`src/rtl/rtype_pkg.sv`:
```
// Shared constants for the R-type sequencer: states, opcode/funct codes, field ranges.
package rtype_pkg;

    localparam int unsigned STATE_W = 3;

    localparam logic [2:0] IDLE = 3'd0;
    localparam logic [2:0] READ = 3'd1;
    localparam logic [2:0] EXEC = 3'd2;
    localparam logic [2:0] WB   = 3'd3;
    localparam logic [2:0] DONE = 3'd4;

    localparam logic [5:0] OPC_RTYPE  = 6'h00;

    localparam logic [5:0] FUNCT_SLL  = 6'h00;
    localparam logic [5:0] FUNCT_SRL  = 6'h02;
    localparam logic [5:0] FUNCT_ADD  = 6'h20;
    localparam logic [5:0] FUNCT_ADDU = 6'h21;
    localparam logic [5:0] FUNCT_SUB  = 6'h22;
    localparam logic [5:0] FUNCT_SUBU = 6'h23;
    localparam logic [5:0] FUNCT_AND  = 6'h24;
    localparam logic [5:0] FUNCT_OR   = 6'h25;
    localparam logic [5:0] FUNCT_NOR  = 6'h27;
    localparam logic [5:0] FUNCT_SLT  = 6'h2A;

    localparam int unsigned OPC_MSB   = 31;
    localparam int unsigned OPC_LSB   = 26;
    localparam int unsigned RS_MSB    = 25;
    localparam int unsigned RS_LSB    = 21;
    localparam int unsigned RT_MSB    = 20;
    localparam int unsigned RT_LSB    = 16;
    localparam int unsigned RD_MSB    = 15;
    localparam int unsigned RD_LSB    = 11;
    localparam int unsigned SHAMT_MSB = 10;
    localparam int unsigned SHAMT_LSB = 6;
    localparam int unsigned FUNCT_MSB = 5;
    localparam int unsigned FUNCT_LSB = 0;

endpackage

```
`src/rtl/rtype_exec_ctrl_funct_check.sv`:
```
// Combinational legality decode: R-type opcode with a supported funct.
module rtype_funct_check
    import rtype_pkg::*;
(
    input  logic [5:0] opcode,
    input  logic [5:0] funct,
    output logic       legal_c
);

    // Only the listed R-type functions are executed; everything else is rejected.
    always_comb begin
        legal_c = 1'b0;
        if (opcode == OPC_RTYPE) begin
            case (funct)
                FUNCT_ADD, FUNCT_ADDU, FUNCT_SUB, FUNCT_SUBU,
                FUNCT_AND, FUNCT_OR, FUNCT_NOR, FUNCT_SLT,
                FUNCT_SLL, FUNCT_SRL: legal_c = 1'b1;
                default:              legal_c = 1'b0;
            endcase
        end
    end

endmodule

```
`src/rtl/rtype_exec_ctrl.sv`:
```
// Multi-cycle R-type sequencer: accept, read RF, run ALU, write back, report done.
module rtype_exec_ctrl
    import rtype_pkg::*;
#(
    parameter int unsigned EXEC_CYCLES = 1,
    parameter bit          SKIP_R0_WB  = 1'b1
) (
    input  logic        clk,
    input  logic        rst,
    input  logic        instr_valid,
    output logic        instr_ready,
    input  logic [31:0] instr,
    output logic [4:0]  rf_raddr1,
    output logic [4:0]  rf_raddr2,
    input  logic [31:0] rf_rdata1,
    input  logic [31:0] rf_rdata2,
    output logic [31:0] alu_src1,
    output logic [31:0] alu_src2,
    output logic [5:0]  alu_funct,
    output logic [4:0]  alu_shamt,
    input  logic [31:0] alu_result,
    input  logic        alu_zero,
    input  logic        alu_carry,
    output logic        rf_we,
    output logic [4:0]  rf_waddr,
    output logic [31:0] rf_wdata,
    output logic        done,
    output logic        illegal,
    output logic [31:0] result,
    output logic        zero,
    output logic        carry
);

    localparam int unsigned CNT_W   = 4;
    localparam int unsigned KEEP_W  = 26;
    localparam logic [CNT_W-1:0] CNT_LAST = CNT_W'(EXEC_CYCLES - 1);

    logic [STATE_W-1:0] state_q, state_d;
    logic [KEEP_W-1:0]  instr_q, instr_d;
    logic [31:0]        op1_q, op1_d, op2_q, op2_d;
    logic [31:0]        result_q, result_d;
    logic [CNT_W-1:0]   cnt_q, cnt_d;
    logic               zero_q, zero_d, carry_q, carry_d;
    logic               rej_q, rej_d;
    logic               ready_q, ready_d;
    logic               we_q, we_d;
    logic               done_q, done_d;
    logic               illegal_q, illegal_d;
    logic               legal_c;

    // Opcode is only needed at the accept edge, so it is decoded from the port.
    rtype_funct_check u_funct_check (
        .opcode  (instr[OPC_MSB:OPC_LSB]),
        .funct   (instr[FUNCT_MSB:FUNCT_LSB]),
        .legal_c (legal_c)
    );

    // Next-state, datapath captures and registered strobes.
    always_comb begin
        state_d   = state_q;
        instr_d   = instr_q;
        op1_d     = op1_q;
        op2_d     = op2_q;
        result_d  = result_q;
        zero_d    = zero_q;
        carry_d   = carry_q;
        cnt_d     = cnt_q;
        rej_d     = rej_q;

        case (state_q)
            IDLE: begin
                if (instr_valid && ready_q) begin
                    instr_d = instr[KEEP_W-1:0];
                    rej_d   = ~legal_c;
                    state_d = legal_c ? READ : DONE;
                end
            end
            READ: begin
                op1_d   = rf_rdata1;
                op2_d   = rf_rdata2;
                cnt_d   = '0;
                state_d = EXEC;
            end
            EXEC: begin
                if (cnt_q == CNT_LAST) begin
                    result_d = alu_result;
                    zero_d   = alu_zero;
                    carry_d  = alu_carry;
                    state_d  = WB;
                end else begin
                    cnt_d = cnt_q + 4'd1;
                end
            end
            WB:      state_d = DONE;
            DONE:    state_d = IDLE;
            default: state_d = IDLE;
        endcase

        ready_d   = (state_d == IDLE);
        we_d      = (state_d == WB) &&
                    !(SKIP_R0_WB && (instr_q[RD_MSB:RD_LSB] == 5'd0));
        done_d    = (state_d == DONE);
        illegal_d = (state_d == DONE) && rej_d;
    end

    // State and datapath registers with synchronous reset.
    always_ff @(posedge clk) begin
        if (rst) begin
            state_q   <= IDLE;
            instr_q   <= '0;
            op1_q     <= '0;
            op2_q     <= '0;
            result_q  <= '0;
            zero_q    <= 1'b0;
            carry_q   <= 1'b0;
            cnt_q     <= '0;
            rej_q     <= 1'b0;
            ready_q   <= 1'b1;
            we_q      <= 1'b0;
            done_q    <= 1'b0;
            illegal_q <= 1'b0;
        end else begin
            state_q   <= state_d;
            instr_q   <= instr_d;
            op1_q     <= op1_d;
            op2_q     <= op2_d;
            result_q  <= result_d;
            zero_q    <= zero_d;
            carry_q   <= carry_d;
            cnt_q     <= cnt_d;
            rej_q     <= rej_d;
            ready_q   <= ready_d;
            we_q      <= we_d;
            done_q    <= done_d;
            illegal_q <= illegal_d;
        end
    end

    assign instr_ready = ready_q;
    assign rf_raddr1   = instr_q[RS_MSB:RS_LSB];
    assign rf_raddr2   = instr_q[RT_MSB:RT_LSB];
    assign alu_funct   = instr_q[FUNCT_MSB:FUNCT_LSB];
    assign alu_shamt   = instr_q[SHAMT_MSB:SHAMT_LSB];
    assign rf_waddr    = instr_q[RD_MSB:RD_LSB];
    assign alu_src1    = op1_q;
    assign alu_src2    = op2_q;
    assign rf_wdata    = result_q;
    assign rf_we       = we_q;
    assign done        = done_q;
    assign illegal     = illegal_q;
    assign result      = result_q;
    assign zero        = zero_q;
    assign carry       = carry_q;

endmodule

```
`config.mk`:
```
export PLATFORM = asap7
export DESIGN_NAME = rtype_exec_ctrl
export DESIGN_NICKNAME = d
export VERILOG_FILES = /design/src/rtl/rtype_pkg.sv /design/src/rtl/rtype_exec_ctrl_funct_check.sv /design/src/rtl/rtype_exec_ctrl.sv
export SDC_FILE = /design/constraint.sdc
export NUM_CORES = 1
export LEC_CHECK = 0
export BUFFER_PORTS_ARGS = -buffer_cell BUFx3_ASAP7_75t_R
export CORE_MARGIN = 1
export CORE_UTILIZATION = 39
export CORNER = TC
export DETAILED_ROUTE_END_ITERATION = 6
export PLACE_DENSITY = 0.71
export RECOVER_POWER = 100
export SYNTH_ARGS = -nofsm -noshare
export SYNTH_HDL_FRONTEND = slang
export SYNTH_SLANG_ARGS = --single-unit
```
`constraint.sdc`:
```
# times in ps, capacitances in fF
create_clock -name clk -period 500 [get_ports clk]
set_input_delay 0 -clock clk [delete_from_list [all_inputs] [get_ports clk]]
set_output_delay 0 -clock clk [all_outputs]
set_load 2 [all_outputs]
```
==> impl_metrics.json, run 1 <==
{
  "status": "finished, violations left",
  "violations": "hold timing, slew limit",
  "clockBufferDepth": 2,
  "via_per_inst": 5.81,
  "worst_pin_slew_ps": 346,
  "place.gp.congestion": 0.552,
  "yosys_warnings": 1,
  "path_clk_slew_ps": 16,
  "cts_root_buf": "BUFx4",
  "hold_violations": 4,
  "num_vias": 8350,
  "ant_nets": 0,
  "relSlewSlack_pct": -8.19,
  "setup_violations": 0,
  "end_kind": "register",
  "cpPeakStageDelay_ps": 92,
  "wl_per_cell_um": 1.71,
  "syn_nets": 769,
  "antennaDiodeCount": 0,
  "drt-pass1-iter-count": 3,
  "regArea_um2": 39.4,
  "synthTopCellsByArea": "DFFHQNx1 47%, OA211x2 18%, NAND2x1 13%",
  "synthesis.area_um2": 83.1,
  "crit_chain": "INVx2 -> OR3x1 -> BUFx6f -> NAND2x1 -> OA211x2 -> BUFx2",
  "yosysUniqueCellTypes": 25,
  "drive_gt1_share_pct": 68.1,
  "async_flop_share_pct": 0,
  "numClockSinks": 135,
  "dr_wl_m3_mm": 1.22,
  "synth_top_area_share_pct": 47.4,
  "die-area_um2": 275,
  "grt_pass1_vias": 7020,
  "nFillCells": 956,
  "cts_tree": "built",
  "peakVddDrop_uv": 2110,
  "cap_violations": 0,
  "dp_hpwl_mm": 1.34,
  "avgSynthCellArea_um2": 0.131,
  "ff2ff_setup_slack_ps": 41,
  "io_pins": 293,
  "fin_cells": 1436,
  "fin_skew_ps": 5.61,
  "top_layer": "M5",
  "clk_latency_ps": 83,
  "wl_m2_um": 839,
  "critical_path_buf_inv_count": 3,
  "multi_input_area_um2": 29.7,
  "hold_class": "primary input to register",
  "cp_top_family": "simple AND/OR/NAND/NOR gates",
  "track_usage_pct": 8.93,
  "grt_max_degree": 110,
  "port_buffers": 292,
  "cts-htree-levels": 4,
  "ys_ff_latch": 135,
  "yosys-top-cells-count": "135 x DFFHQNx1, 134 x INVx1, 127 x NAND2x1, 127 x OA211x2, 48 x BUFx2",
  "post-route-drc-count": 0,
  "crit_fanout": 109,
  "leakagePower_uw": 0.149,
  "worst_ep_required_time_ps": 570,
  "core_area_um2": 208,
  "die_w_um": 16.6,
  "power_uw": 774,
  "dp.cells": 964,
  "num_rows": 53,
  "synthCells": 636,
  "finalMaxSlewViolations": 66,
  "grt_pass1_wl_mm": 3.26,
  "grt_overflow": 0,
  "finalSetupTns_ps": 0,
  "design_area_um2": 140,
  "wl_m4_um": 250,
  "cp.arrival_ps": 528,
  "power_density_nw_per_um2": 5540,
  "die_h_um": 16.6,
  "cts_setup_buffers": 0,
  "fin_nets": 1450,
  "start_kind": "register",
  "rsz0062_at_grt": "false",
  "crit_type": "register to register",
  "numCtsBuffers": 17,
  "syn2layout_area_growth_pct": 68.0,
  "fin_util_pct": 67.2,
  "routed_wl_mm": 2.46,
  "initial_utilization_pct": 40.0,
  "seq_area_frac_synth_pct": 47.4,
  "min_period_ps": 459,
  "fin_hold_ws_ps": -0.641,
  "yosysTopAreaCell": "DFFHQNx1",
  "crit_path_top_delay_cell": "OR3x1",
  "synthFlopType": "DFFHQNx1",
  "drtIter0Drc": 187,
  "fmax_mhz": 2180,
  "placed_area_um2": 104,
  "synth_most_common_cell": "DFFHQNx1",
  "post-route-period-util_pct": 91.8
}
routing by layer:
| metal | global-route usage [%] | up-vias |
|---|---|---|
| M5 | 5.05 | 0 |
| M2 | 17.8 | 4258 |
| M1 | - | 3362 |
| M6 | 0 | 0 |
| M4 | 4.70 | 162 |
| M3 | 16.6 | 568 |
| M7 | 0 | - |
worst reg2reg max path, stage delays in order, from the launching register on:
cell	delay (ps)
DFFHQNx1	80
INVx2	15
OR3x1	92
BUFx6f	64
NAND2x1	138
OA211x2	36
BUFx2	21
placed cells by master (no fill, tap or decap):
cell type,count
AND2x2,2
AND3x1,4
AND5x1,1
AO21x1,4
AOI21x1,3
BUFx10,21
BUFx2,602
BUFx3,133
BUFx4,1
BUFx6f,1
CKINVDCx5p33,2
DFFHQNx1,135
INVx1,134
INVx2,2
INVx3,2
INVx5,6
NAND2x1,128
NAND3x2,1
NOR2x1,3
OA211x2,127
OA21x2,4
OA33x2,1
OAI21x1,2
OR2x2,1
OR3x1,7
OR4x1,3
final cells by class:
type,count,share of cell area (%)
clock inverters,10,1.00
multi-input cells,291,21.3
repair buffers,736,40.0
flip-flops and latches,135,28.2
clock buffers,22,3.05
well taps,106,2.21
inverters,136,4.28
what timing repair did:
action	4_1_cts	5_1_grt
gates resized for setup	0	0
hold endpoints to repair	130	128
hold buffers	200	240
sequential cells by signal (all words and copies together) (netlist names):
name and cells:
illegal 1, instr_ready 1, rf_we 1, zero 1
state_q 3, cnt_q 4, alu_src2 32, alu_src1 32
rej_q 1, instr_q 26, carry 1, result 32
through the flow:
| stage | setup slack [ps] | hold WS [ps] |
|---|---|---|
| 4_1_cts | 141 | -55.4 |
| 5_1_grt | 56.7 | -6.24 |
| 3_5_place_dp | 154 | 19.6 |
| 3_3_place_gp | 159 | 18.8 |
| 2_1_floorplan | 263 | -5.29 |
| 6_report | 41.2 | -0.641 |
path summary, 6_finish.rpt:
path,endpoint,startpoint,depth (start not counted)
worst min-delay path,instr_q[14]$_SDFFE_PP0P_,instr[14],5
worst max-delay path,alu_src2[1]$_SDFFE_PP0P_,state_q[1]$_SDFF_PP0_,6
worst min register to register,illegal$_SDFF_PP0_,rej_q$_SDFF_PP0_,2
worst max register to register,alu_src2[1]$_SDFFE_PP0P_,state_q[1]$_SDFF_PP0_,6
power breakdown:
group / internal (uW) / switching [uW] / leakage, uW
Combinational: 72.3 / 39.4 / 0.111
Clock: 186 / 141 / 0.00753
Sequential: 330 / 5.03 / 0.0297
Total: 588 / 185 / 0.149
cell families after synthesis:
group / synth area share, %
buffers and inverters: 16.7
AO/OA/AOI/OAI: 19.6
AND/OR/NAND/NOR: 16.3
flip-flops: 47.4
No activity file was read; power rests on OpenSTA's default activity.
==> run 2: changes to the inputs <==
==> constraint.sdc (replaced) <==
# times in ps, capacitances in fF
create_clock -name clk -period 510 [get_ports clk]
set_input_delay 0 -clock clk [delete_from_list [all_inputs] [get_ports clk]]
set_output_delay 0 -clock clk [all_outputs]
set_load 2 [all_outputs]
==> impl_metrics.json, run 2 (synthesis gave the netlist of run 1 again) <==
{
  "status": "finished, violations left",
  "violations": "hold timing",
  "cts_resized": 0,
  "io_pins": 293,
  "ff2ff_setup_slack_ps": 80,
  "dp_hpwl_mm": 1.38,
  "routed_wl_mm": 2.46,
  "start_kind": "register",
  "drive_gt1_share_pct": 68.3,
  "fin_hold_ws_ps": -0.996,
  "swShare_pct": 25.4,
  "power_frac_comb_pct": 14.7,
  "power_density_nw_per_um2": 5350,
  "grt_pass1_wl_mm": 3.30,
  "die_w_um": 16.6,
  "m4_usage_pct": 4.68,
  "ant_nets": 0,
  "fmax_mhz": 2320,
  "min_period_ps": 430,
  "cts_setup_buffers": 0,
  "relSlewSlack_pct": 8.39,
  "fin_skew_ps": 6.65,
  "drt-pass1-iter-count": 4,
  "seqPwrFrac_pct": 43.9,
  "syn2layout_area_growth_pct": 68.1,
  "post-route-drc-count": 0,
  "num_vias": 8331,
  "rsz0062_at_grt": "false",
  "holdBufCountCts": 200,
  "final_common_cell": "BUFx2",
  "peakVddDrop_uv": 2390,
  "grt-busiest-layer": "M2",
  "hold_violations": 14,
  "cts_tree": "built",
  "port_buffers": 292,
  "die-area_um2": 275,
  "setup_violations": 0,
  "place.gp.congestion": 0.539,
  "numClockSinks": 135,
  "finalSetupTns_ps": 0,
  "crit_fanout": 40,
  "cp.arrival_ps": 507,
  "leakagePower_uw": 0.148,
  "clockBufferDepth": 2,
  "crit_type": "register to register",
  "multi_input_area_um2": 29.7,
  "finalMaxSlewViolations": 0,
  "drtIter0Drc": 190,
  "cp-startpoint": "state_q[0]$_SDFF_PP0_",
  "power_uw": 747,
  "end_kind": "register",
  "cts_root_buf": "BUFx4",
  "use_m3_pct": 16.8,
  "endpoint": "result[20]$_SDFFE_PP0P_",
  "numCtsBuffers": 17,
  "crit-reg2reg-launch": "state_q[0]$_SDFF_PP0_",
  "nFillCells": 1005,
  "layout_common_cells": "603 x BUFx2, 135 x DFFHQNx1, 134 x INVx1, 134 x BUFx3",
  "grt_max_degree": 76,
  "ff2ff_path_depth": 7,
  "post-route-period-util_pct": 84.4,
  "grt_pass1_vias": 6964,
  "track_usage_pct": 9.09,
  "clk_latency_ps": 84,
  "worst_ep_required_time_ps": 586,
  "regArea_um2": 39.4,
  "antennaDiodeCount": 0,
  "hold_class": "primary input to register",
  "p_int_uw": 557,
  "num_rows": 53,
  "fin_nets": 1452,
  "power.switching_uw": 190,
  "cap_violations": 0,
  "path_clk_slew_ps": 17,
  "initial_utilization_pct": 40.0,
  "clkPwrFrac_pct": 41.4,
  "worst_pin_slew_ps": 293,
  "die_h_um": 16.6,
  "core_area_um2": 208,
  "grt.m2_usage_pct": 18.7,
  "via_per_inst": 5.79,
  "r2r-end": "result[20]$_SDFFE_PP0P_",
  "grt_overflow": 0,
  "wl_per_cell_um": 1.71,
  "cts-htree-levels": 4
}
==> run 2: cell types whose count changed in the layout (fill, tap and decap cells not counted), sizes merged <==
cell     previous run  this run
INV               144       146
BUF               758       757
CKINVDC             2         3
==> run 2: worst min path at each step <==
| stage | from | endpoint | slack (ps) | depth (start not counted) |
|---|---|---|---|---|
| 3_5_place_dp | rst | state_q[0]$_SDFF_PP0_ | 19 | 2 |
| 5_1_grt | rf_rdata1[26] | alu_src1[26]$_SDFFE_PP0P_ | -6 | 5 |
| 4_1_cts | alu_result[30] | result[30]$_SDFFE_PP0P_ | -55 | 2 |
| 3_3_place_gp | rst | state_q[0]$_SDFF_PP0_ | 19 | 2 |
| 2_1_floorplan | rst | state_q[0]$_SDFF_PP0_ | -5 | 1 |
| 6_report | rf_rdata2[25] | alu_src2[25]$_SDFFE_PP0P_ | -1 | 5 |
==> run 2: through the flow <==
| step | instance area (um2) | instances | util (%) | worst slack, ps | hold slack [ps] |
|---|---|---|---|---|---|
| 2_1_floorplan | 83.1 | 636 | - | 273 | -5.29 |
| 6_report | 140 | 1438 | 67.2 | 79.8 | -0.996 |
| 4_1_cts | 125 | 1198 | 60.0 | 153 | -55.4 |
| 3_3_place_gp | 105 | 966 | 50.3 | 170 | 18.9 |
| 5_1_grt | 140 | 1438 | 67.2 | 63.2 | -6.30 |
| 3_5_place_dp | 105 | 966 | 50.3 | 168 | 18.9 |
==> run 2: layout make-up <==
cell class,instances,share of cell area (%)
timing repair buffer,738,40.0
sequential,135,28.2
multi-input combinational,291,21.3
inverter,136,4.28
clock buffer,19,2.61
tap,106,2.21
clock inverter,13,1.42
==> run 2: critical path, cell delays in order (launching register included) <==
cell,delay (ps)
DFFHQNx1,68
NAND2x2,31
NOR2x2,21
NAND3x1,138
BUFx6f,68
NAND2x1,14
OA211x2,38
BUFx2,23
==> run 2: power by group through the flow <==
stage	registers (uW)	logic, uW	clock network, uW
5_1_grt	328	115	321
2_1_floorplan	338	31.2	0
6_report	328	110	309
3_3_place_gp	338	62.6	0
4_1_cts	328	84.0	312
3_5_place_dp	338	62.7	0
==> run 2: per-layer routing <==
metal	part of all wire [%]	routed length [um]
M2	34	825
M3	50	1220
M6	0	0
M4	10	245
M7	0	0
M5	6.6	162
==> run 3: changes to the inputs <==
==> constraint.sdc (replaced) <==
# times in ps, capacitances in fF
create_clock -name clk -period 405 [get_ports clk]
set_input_delay 0 -clock clk [delete_from_list [all_inputs] [get_ports clk]]
set_output_delay 0 -clock clk [all_outputs]
set_load 2 [all_outputs]
==> impl_metrics.json, run 3 (synthesis gave the netlist of run 1 again) <==
{
  "initial_utilization_pct": 40.0,
  "clk_latency_ps": 83,
  "finalMaxSlewViolations": 0,
  "fmax_mhz": 2990,
  "layout_common_cells": "602 x BUFx2, 135 x DFFHQNx1, 134 x INVx1",
  "fin_skew_ps": 5.55,
  "antennaDiodeCount": 0,
  "post-route-period-util_pct": 82.6,
  "drtIter0Drc": 165,
  "start_kind": "register",
  "ff2ff_setup_slack_ps": 70,
  "finalSetupTns_ps": 0,
  "routed_wl_mm": 2.48,
  "regArea_um2": 39.4,
  "crit_path_top_delay_cell": "DFFHQNx1",
  "leakagePower_uw": 0.150,
  "num_vias": 8336,
  "setup_violations": 0,
  "cts_tree": "built",
  "die-area_um2": 275,
  "violations": "hold timing",
  "grt_pass1_vias": 6902,
  "track_usage_pct": 8.99,
  "cts_setup_buffers": 0,
  "dp.cells": 967,
  "post-route-drc-count": 0,
  "cts-htree-levels": 4,
  "cts_root_buf": "BUFx4",
  "path_clk_slew_ps": 15,
  "die_h_um": 16.6,
  "hold_violations": 8,
  "place.gp.congestion": 0.551,
  "final_common_cell": "BUFx2",
  "crit_fanout": 65,
  "peakVddDrop_uv": 2890,
  "drive_gt1_share_pct": 68.2,
  "wl_per_cell_um": 1.73,
  "io_pins": 293,
  "fin_cells": 1438,
  "rsz0062_at_grt": "false",
  "status": "finished, violations left",
  "numClockSinks": 135,
  "ant_nets": 0,
  "multi_input_area_um2": 29.7,
  "port_buffers": 292,
  "worst_pin_slew_ps": 159,
  "dp_hpwl_mm": 1.37,
  "hold_class": "primary input to register",
  "numCtsBuffers": 17,
  "power_density_nw_per_um2": 6920,
  "grt_overflow": 0,
  "fin_hold_ws_ps": -1.06,
  "relSlewSlack_pct": 50.2,
  "crit_chain": "INVx2 -> OR3x2 -> BUFx10 -> NAND2x1 -> OA211x2 -> BUFx2",
  "cp.arrival_ps": 404,
  "min_period_ps": 335,
  "syn2layout_area_growth_pct": 68.4,
  "crit_type": "register to register",
  "via_per_inst": 5.80,
  "core_area_um2": 208,
  "worst_ep_required_time_ps": 474,
  "end_kind": "register",
  "clockBufferDepth": 2,
  "num_rows": 53,
  "cap_violations": 0,
  "fin_nets": 1453,
  "cpPeakStageDelay_ps": 80,
  "die_w_um": 16.6,
  "drt-pass1-iter-count": 4,
  "grt_max_degree": 85,
  "grt_pass1_wl_mm": 3.27,
  "nFillCells": 982
}
-- run 3: critical path, delay by kind of cell, from the launching register on --
| family | cells | cell delay [ps] |
|---|---|---|
| and+or+nand+nor | 2 | 95 |
| buffers and inverters | 3 | 94 |
| DFF | 1 | 80 |
| AOI/OAI and AO/OA | 1 | 30 |
-- run 3: layer usage --
| layer | vias up | global-route usage, % | part of all wire [%] | wire [um] |
|---|---|---|---|---|
| M7 | - | 0 | 0 | 0 |
| M6 | 0 | 0 | 0 | 0 |
| M5 | 0 | 4.76 | 5.8 | 143 |
| M4 | 173 | 4.78 | 11 | 261 |
| M3 | 581 | 16.7 | 49 | 1230 |
| M2 | 4215 | 18.2 | 34 | 848 |
| M1 | 3367 | - | - | - |
-- run 3: cell type report --
cell class,count,area share (%)
repair buffers,739,40.2
flip-flops and latches,135,28.1
multi-input cells,291,21.2
inverters,136,4.27
clock buffers,21,3.16
well taps,106,2.21
clock inverters,10,0.854
-- run 3: worst paths after layout --
path	startpoint	endpoint	cells past startpoint
worst min register to register	rej_q$_SDFF_PP0_	illegal$_SDFF_PP0_	2
worst max register to register	state_q[1]$_SDFF_PP0_	alu_src2[8]$_SDFFE_PP0P_	6
worst max-delay path	state_q[1]$_SDFF_PP0_	alu_src2[8]$_SDFFE_PP0P_	6
worst min-delay path	instr[19]	instr_q[19]$_SDFFE_PP0P_	5
-- run 3: per-stage QoR --
stage                     area [um2]  utilization (%)  power (uW)  setup slack, ps
after floorplan                 83.1                -         464              168
after global placement           105             50.4         505             99.2
after detailed placement         105             50.4         506             95.0
after CTS                        125             60.2         940             82.5
after global routing             140             67.3         990             56.4
final                            140             67.3         968             70.3
-- run 3: timing repair --
item                                   in CTS  in global routing
endpoints found under the hold margin     130                128
setup endpoints to repair                   0                  0
hold buffers                              200                240
gates resized for setup                     0                  0
-- run 3: where the power goes --
group / total (uW) / switching (uW) / internal (uW)
clock network: 417 / 175 / 242
logic: 138 / 48.4 / 89.2
registers: 413 / 6.36 / 407
